$ cat src/rtl/param_parking_controller.sv
// Gate controller for one parking-lot entrance: PIN check with attempt limit,
// PIN-entry timeout, admin unlock of lockout/alarm, and lot occupancy tracking.
module param_parking_controller #(
    parameter int unsigned          CODE_W       = 16,
    parameter logic [CODE_W-1:0]    CORRECT_CODE = 16'h2468,
    parameter logic [CODE_W-1:0]    ADMIN_CODE   = 16'h1357,
    parameter int unsigned          MAX_ATTEMPTS = 3,
    parameter int unsigned          TIMEOUT_CYC  = 1000,
    parameter int unsigned          CAPACITY     = 8,
    parameter int unsigned          OCC_W        = 4,
    localparam int unsigned         ATT_W        = $clog2(MAX_ATTEMPTS + 1)
) (
    input  logic              clk,
    input  logic              rst,
    input  logic              vehicle_arrival,
    input  logic              vehicle_left,
    input  logic              vehicle_exit,
    input  logic [CODE_W-1:0] code,
    input  logic              code_ack,
    input  logic              gate_ack,
    output logic              open_gate,
    output logic              close_gate,
    output logic              wrong_pin,
    output logic              blocked_gate,
    output logic              lot_full,
    output logic [OCC_W-1:0]  occupancy,
    output logic [ATT_W-1:0]  attempt_cnt
);

    localparam int unsigned TMR_W = (TIMEOUT_CYC > 1) ? $clog2(TIMEOUT_CYC) : 1;

    typedef enum logic [2:0] {
        StIdle    = 3'd0,
        StWaitPin = 3'd1,
        StWrong   = 3'd2,
        StOpen    = 3'd3,
        StClose   = 3'd4,
        StLockout = 3'd5,
        StAlarm   = 3'd6
    } state_e;

    state_e             state_q, state_d;
    logic [TMR_W-1:0]   timer_q, timer_d;
    logic [ATT_W-1:0]   att_q, att_d;
    logic [ATT_W-1:0]   att_inc;
    logic [OCC_W-1:0]   occ_q, occ_d;
    logic               ack_q;
    logic               entry;
    logic               occ_inc;

    // Only the rising edge of the keypad strobe counts as an entry.
    assign entry    = code_ack & ~ack_q;
    assign att_inc  = att_q + ATT_W'(1);
    assign lot_full = (occ_q == OCC_W'(CAPACITY));

    // Next-state, timer and attempt counter; first matching rule wins.
    always_comb begin
        state_d = state_q;
        timer_d = timer_q;
        att_d   = att_q;
        occ_inc = 1'b0;
        case (state_q)
            StIdle: begin
                if (vehicle_arrival && !lot_full) begin
                    state_d = StWaitPin;
                    timer_d = '0;
                end
            end
            StWaitPin: begin
                if (vehicle_left) begin
                    state_d = StIdle;
                    att_d   = '0;
                end else if (timer_q == TMR_W'(TIMEOUT_CYC - 1)) begin
                    state_d = StIdle;
                    att_d   = '0;
                end else if (entry && (code == CORRECT_CODE)) begin
                    state_d = StOpen;
                    att_d   = '0;
                end else if (entry) begin
                    // Admin code is just another wrong PIN here.
                    att_d   = att_inc;
                    state_d = (att_inc == ATT_W'(MAX_ATTEMPTS)) ? StLockout : StWrong;
                end else begin
                    timer_d = timer_q + TMR_W'(1);
                end
            end
            StWrong: begin
                if (!code_ack) begin
                    state_d = StWaitPin;
                    timer_d = '0;
                end
            end
            StOpen: begin
                if (vehicle_left) begin
                    occ_inc = 1'b1;
                    state_d = vehicle_arrival ? StAlarm : StClose;
                end
            end
            StClose: begin
                if (gate_ack) begin
                    state_d = StIdle;
                end
            end
            StLockout, StAlarm: begin
                if (entry && (code == ADMIN_CODE)) begin
                    state_d = StIdle;
                    att_d   = '0;
                end
            end
            default: begin
                state_d = StIdle;
            end
        endcase
    end

    // Occupancy: simultaneous in/out cancels; saturate at both ends.
    always_comb begin
        occ_d = occ_q;
        if (occ_inc && vehicle_exit) begin
            occ_d = occ_q;
        end else if (occ_inc) begin
            if (occ_q != OCC_W'(CAPACITY)) begin
                occ_d = occ_q + OCC_W'(1);
            end
        end else if (vehicle_exit) begin
            if (occ_q != '0) begin
                occ_d = occ_q - OCC_W'(1);
            end
        end
    end

    // Moore output decode from the state register.
    always_comb begin
        open_gate    = 1'b0;
        close_gate   = 1'b0;
        wrong_pin    = 1'b0;
        blocked_gate = 1'b0;
        case (state_q)
            StOpen:             open_gate    = 1'b1;
            StClose:            close_gate   = 1'b1;
            StWrong, StLockout: wrong_pin    = 1'b1;
            StAlarm:            blocked_gate = 1'b1;
            default: ;
        endcase
    end

    assign occupancy   = occ_q;
    assign attempt_cnt = att_q;

    // State registers with asynchronous active-low reset.
    always_ff @(posedge clk or negedge rst) begin
        if (!rst) begin
            state_q <= StIdle;
            timer_q <= '0;
            att_q   <= '0;
            occ_q   <= '0;
            ack_q   <= 1'b0;
        end else begin
            state_q <= state_d;
            timer_q <= timer_d;
            att_q   <= att_d;
            occ_q   <= occ_d;
            ack_q   <= code_ack;
        end
    end

endmodule

$ cat config.mk
export PLATFORM = asap7
export DESIGN_NAME = param_parking_controller
export DESIGN_NICKNAME = d
export VERILOG_FILES = /design/src/rtl/param_parking_controller.sv
export SDC_FILE = /design/constraint.sdc
export NUM_CORES = 1
export LEC_CHECK = 0
export BUFFER_PORTS_ARGS = -buffer_cell BUFx2_ASAP7_75t_R
export CORE_ASPECT_RATIO = 0.6
export CORE_UTILIZATION = 30
export CORNER = TC
export DETAILED_ROUTE_END_ITERATION = 10
export GPL_TIMING_DRIVEN = 0
export PLACE_DENSITY = 0.62
export SLEW_MARGIN = 5
export SYNTH_ARGS = -nofsm -noshare
export SYNTH_HDL_FRONTEND = slang
export SYNTH_SLANG_ARGS = --single-unit
$ cat constraint.sdc
# times in ps, capacitances in fF
create_clock -name clk -period 325 [get_ports clk]
set_clock_uncertainty 15 [all_clocks]
set_input_delay 16.25 -clock clk [delete_from_list [all_inputs] [get_ports clk]]
set_output_delay 16.25 -clock clk [all_outputs]
set_load 5 [all_outputs]
==> Flow_metrics.wiki <==
{| class="wikitable"
! Metric !! Value
|-
| Total grt overflow || 0
|-
| Peak fanout along the critical path || 2
|-
| CTS root buffer || BUFx4_ASAP7_75t_R
|-
| Adder-Cell Fraction of Synth Area || between 1.5 and 2%
|-
| Setup tns final || 0 ps
|-
| Max rail drop VDD || between 4 and 5 mV
|-
| Number of remaining DRC errors || 0
|-
| Maximum number of pins on one net before global-route repair || 21
|-
| Post-Place Setup Slack || -27.0 ps
|-
| Slowest Stage Delay on Critical Path || 66 ps
|-
| Placer's final routability congestion estimate || around 0.54
|-
| Status || finished, final reports clean
|-
| Number of placed instances, taps included || approximately 290
|-
| Slew Limit Headroom || a little under three quarters
|-
| Final hold viol count || 0
|-
| Post-synthesis to final-layout area growth || 27.3%
|-
| Post-CTS clock slew at the launch and capture registers of the worst setup and hold paths || approximately 23 ps
|-
| Count of placed standard cells in the final layout, fillers left out || 305
|-
| Share of the yosys chip area belonging to registers || between 30% and 40%
|-
| Maximum frequency from static timing analysis || 3.11 GHz
|-
| Num CTS Buffers || 3
|-
| Num ports || 34
|-
| All-Layer GR Usage || 5.17%
|-
| Top delay family on crit path || simple AND/OR/NAND/NOR gates
|-
| Final Cell Area || just over 30 sq um
|-
| Sinks on the clock net || 20
|-
| Number of instances in the synthesized netlist || roughly 180
|-
| Reg2Reg Setup Slack || 3 ps
|-
| Cell with the biggest individual delay on the critical path || DFFASRHQNx1_ASAP7_75t_R
|-
| Simple-gate share of the synthesized area || ~34%
|-
| Post-route clock period utilization || 99.0%
|-
| DRC violation total after the first TritonRoute iteration || 28
|-
| Total number of H-tree levels || 1
|-
| Total chip power || 0.522 mW
|-
| Number of max-capacitance violations reported || 0
|-
| Classification of the worst setup path || reg -> reg
|-
| Number of standard-cell rows in the floorplan || 25
|-
| Diodes inserted || 0
|-
| DP HPWL || ~380 microns
|-
| Endpoint arrival time on the critical path || 345 ps
|-
| Drt pass-1 iters || 4
|-
| Xor/xnor cell area share of the yosys netlist || approximately 3.3%
|-
| Min Hold Slack || roughly 3.5 ps
|-
| Net count, final || around 280
|-
| Die footprint || approximately 120 sq um
|-
| Fraction of the core area covered by cells at the end of the flow || about two fifths
|-
| Minimum setup slack in the final design || around 3.2 ps
|-
| Fraction of layout instances using a drive strength above 1 || between 30% and 40%
|-
| Setup repair after global routing missed its margin || true
|-
| Static leakage || approximately 22 nW
|-
| Initial standard-cell utilization of the core || roughly 31%
|-
| Number of routed nets with antenna violations || 0
|-
| Dominant combinational cell family by area after synthesis || simple AND/OR/NAND/NOR gates
|-
| Power density over the cells || approximately 17000 mW/mm^2
|-
| Placeable core region || between 70 and 80 sq um
|-
| Number of global-route vias before repair || between 1500 and 2000
|-
| Number of warnings reported in the yosys synthesis log || 1
|-
| Maximum number of buffers from clock root to sink || 2
|-
| Clock tree from TritonCTS || built
|-
| Chip width || roughly 14 microns
|-
| Number of port buffers || 33
|-
| Cell chain of the critical path || OR2x2 > OR3x2 > FAx1 > INVx1 > FAx1 > XNOR2x2 > AND3x1 > XNOR2x2
|-
| Die extent in y || ~9.0 microns
|-
| Critical Path Start Type || flip-flop
|-
| Data required time of the worst path || around 350 ps
|-
| Syn Std Cell Area || approximately 24 sq um
|-
| Type of the tightest min-delay check || in -> async
|-
| Placed Area || between 20 and 30 sq um
|-
| Clock network latency to the later pin of the worst-skew pair || 52 ps
|-
| Number of max-slew violations in the final report || 0
|-
| Final count of negative-setup-slack endpoints || 0
|-
| Capturing element type of the critical path || flip-flop
|-
| Detailed-route vias per instance || 6.58
|-
| Post-layout minimum cycle time || between 300 and 400 ps
|-
| Wire length of the first global-routing pass || approximately 820 microns
|-
| Number of buffers and inverters on the critical path || 1
|-
| Per-cell routed wire length || 1.66 microns
|-
| Distinct cell type count of the synthesized netlist || 35
|-
| Number of register bits inferred by synthesis || 20
|-
| Vias after detailed routing || roughly 2000
|-
| Total detailed-routing wirelength || between 500 and 600 microns
|-
| Mean instance size in the synthesized netlist || roughly 0.13 sq um
|-
| Compound-gate portion of the synthesized area || 21.6%
|-
| Transition at the pin with the smallest max-transition slack || about 92 ps
|}
==> path summary, 6_finish.rpt <==
check / cells after the start / from / end
worst min register to register: 1 / occupancy[1] / occupancy[1]
min in group clk: 4 / vehicle_arrival / state_q[1]
max in group asynchronous: 4 / rst / state_q[0]
worst min-delay path: 4 / rst / timer_q[6]
worst max-delay path: 8 / state_q[0] / occupancy[3]
worst max register to register: 8 / state_q[0] / occupancy[3]
==> sequential cells by signal (all words and copies together) (netlist names) <==
register	count
ack_q	1
timer_q	10
state_q	3
occupancy	4
attempt_cnt	2
==> repair_timing <==
| item | 4_1_cts | 5_1_grt |
|---|---|---|
| setup buffers | 7 | 4 |
| pin swaps | 3 | 7 |
| endpoints found under the setup margin | 4 | 7 |
| resized for setup | 5 | 1 |
| hold buffers | 7 | 0 |
| endpoints found under the hold margin | 22 | 0 |
==> cell type report <==
type / instances / area, sq um
clock buffer: 4 / 0.481
timing repair buffer: 51 / 3.94
inverter: 28 / 1.28
sequential: 20 / 7.58
fill: 391 / 47.0
tie: 20 / 0.875
tap: 50 / 1.46
buffer: 7 / 0.744
multi-input combinational: 125 / 14.7
==> logic make-up after synthesis <==
| family | after synthesis |
|---|---|
| simple gates | 82 |
| flops | 20 |
| fa+ha+maj | 2 |
| buf+inv | 37 |
| compound gates | 36 |
| other cells | 1 |
| xor+xnor | 5 |
==> worst register-to-register path, delay by kind of cell, from the launching register on <==
| family | cells | stage delay (ps) |
|---|---|---|
| and+or+nand+nor | 3 | 90 |
| xor gates and xnor gates | 2 | 69 |
| DFF | 1 | 66 |
| buffers and inverters | 1 | 18 |
| adders and majority gates | 2 | 49 |
==> synthesized netlist by cell type <==
cell type                count  area [sq um]
DFFASRHQNx1_ASAP7_75t_R     20          7.58
BUFx6f_ASAP7_75t_R           2         0.292
TIEHIx1_ASAP7_75t_R          1        0.0437
INVx1_ASAP7_75t_R           27          1.18
NOR2x1_ASAP7_75t_R           9         0.787
AO31x2_ASAP7_75t_R           4         0.933
XNOR2x2_ASAP7_75t_R          4         0.642
OAI21x1_ASAP7_75t_R          2         0.233
INVx2_ASAP7_75t_R            1        0.0583
OR2x2_ASAP7_75t_R            3         0.262
AOI21x1_ASAP7_75t_R          5         0.583
AOI221x1_ASAP7_75t_R         1         0.204
AO32x1_ASAP7_75t_R           4         0.467
BUFx2_ASAP7_75t_R            4         0.292
NAND2x1_ASAP7_75t_R          6         0.525
NAND3x2_ASAP7_75t_R          1         0.292
OA31x2_ASAP7_75t_R           5          1.09
OA211x2_ASAP7_75t_R          2         0.233
AND4x1_ASAP7_75t_R           7         0.714
OR3x1_ASAP7_75t_R           11         0.962
AND5x1_ASAP7_75t_R           3         0.350
OR5x1_ASAP7_75t_R            2         0.233
OR4x1_ASAP7_75t_R            9         0.919
AO221x1_ASAP7_75t_R          1         0.146
NAND2x2_ASAP7_75t_R          1         0.146
AOI211x1_ASAP7_75t_R         2         0.350
NAND3x1_ASAP7_75t_R          3         0.481
XOR2x2_ASAP7_75t_R           1         0.160
FAx1_ASAP7_75t_R             2         0.408
AND3x1_ASAP7_75t_R          13          1.14
AO211x2_ASAP7_75t_R          1         0.233
AO21x1_ASAP7_75t_R           9         0.787
AND2x2_ASAP7_75t_R          12          1.05
NOR3x1_ASAP7_75t_R           2         0.321
BUFx3_ASAP7_75t_R            3         0.262
==> cells in the final DEF (no fill, tap or decap), types with 3 or more instances in the layout <==
cell type                synthesis  layout
BUFx2_ASAP7_75t_R                4      43
INVx1_ASAP7_75t_R               27      25
DFFASRHQNx1_ASAP7_75t_R         20      20
TIEHIx1_ASAP7_75t_R              1      20
AND3x1_ASAP7_75t_R              13      13
AND2x2_ASAP7_75t_R              12      12
BUFx3_ASAP7_75t_R                3      11
OR3x1_ASAP7_75t_R               11      10
AO21x1_ASAP7_75t_R               9       9
NOR2x1_ASAP7_75t_R               9       9
OR4x1_ASAP7_75t_R                9       9
AND4x1_ASAP7_75t_R               7       7
NAND2x1_ASAP7_75t_R              6       6
OA31x2_ASAP7_75t_R               5       5
AOI21x1_ASAP7_75t_R              5       5
BUFx6f_ASAP7_75t_R               2       4
XNOR2x2_ASAP7_75t_R              4       4
AO31x2_ASAP7_75t_R               4       4
AO32x1_ASAP7_75t_R               4       4
OR2x2_ASAP7_75t_R                3       3
AND5x1_ASAP7_75t_R               3       3
NAND3x1_ASAP7_75t_R              3       3
BUFx4_ASAP7_75t_R                0       3
==> metal layers <==
metal / wire (microns) / up-vias / GRT usage [%]
M7: 0 / - / 0
M6: 0 / 0 / 0
M5: 17 / 0 / 0.824
M4: 50 / 27 / 2.30
M3: 206 / 124 / 8.32
M2: 231 / 1088 / 13.8
M1: - / 768 / -
==> report_power, final <==
| part | switching (mW) | internal [mW] | total, mW |
|---|---|---|---|
| logic | 0.198 | 0.164 | 0.362 |
| registers | 0.0172 | 0.0929 | 0.110 |
| clock network | 0.0226 | 0.0270 | 0.0496 |
Power figures use the tool's default switching activity.
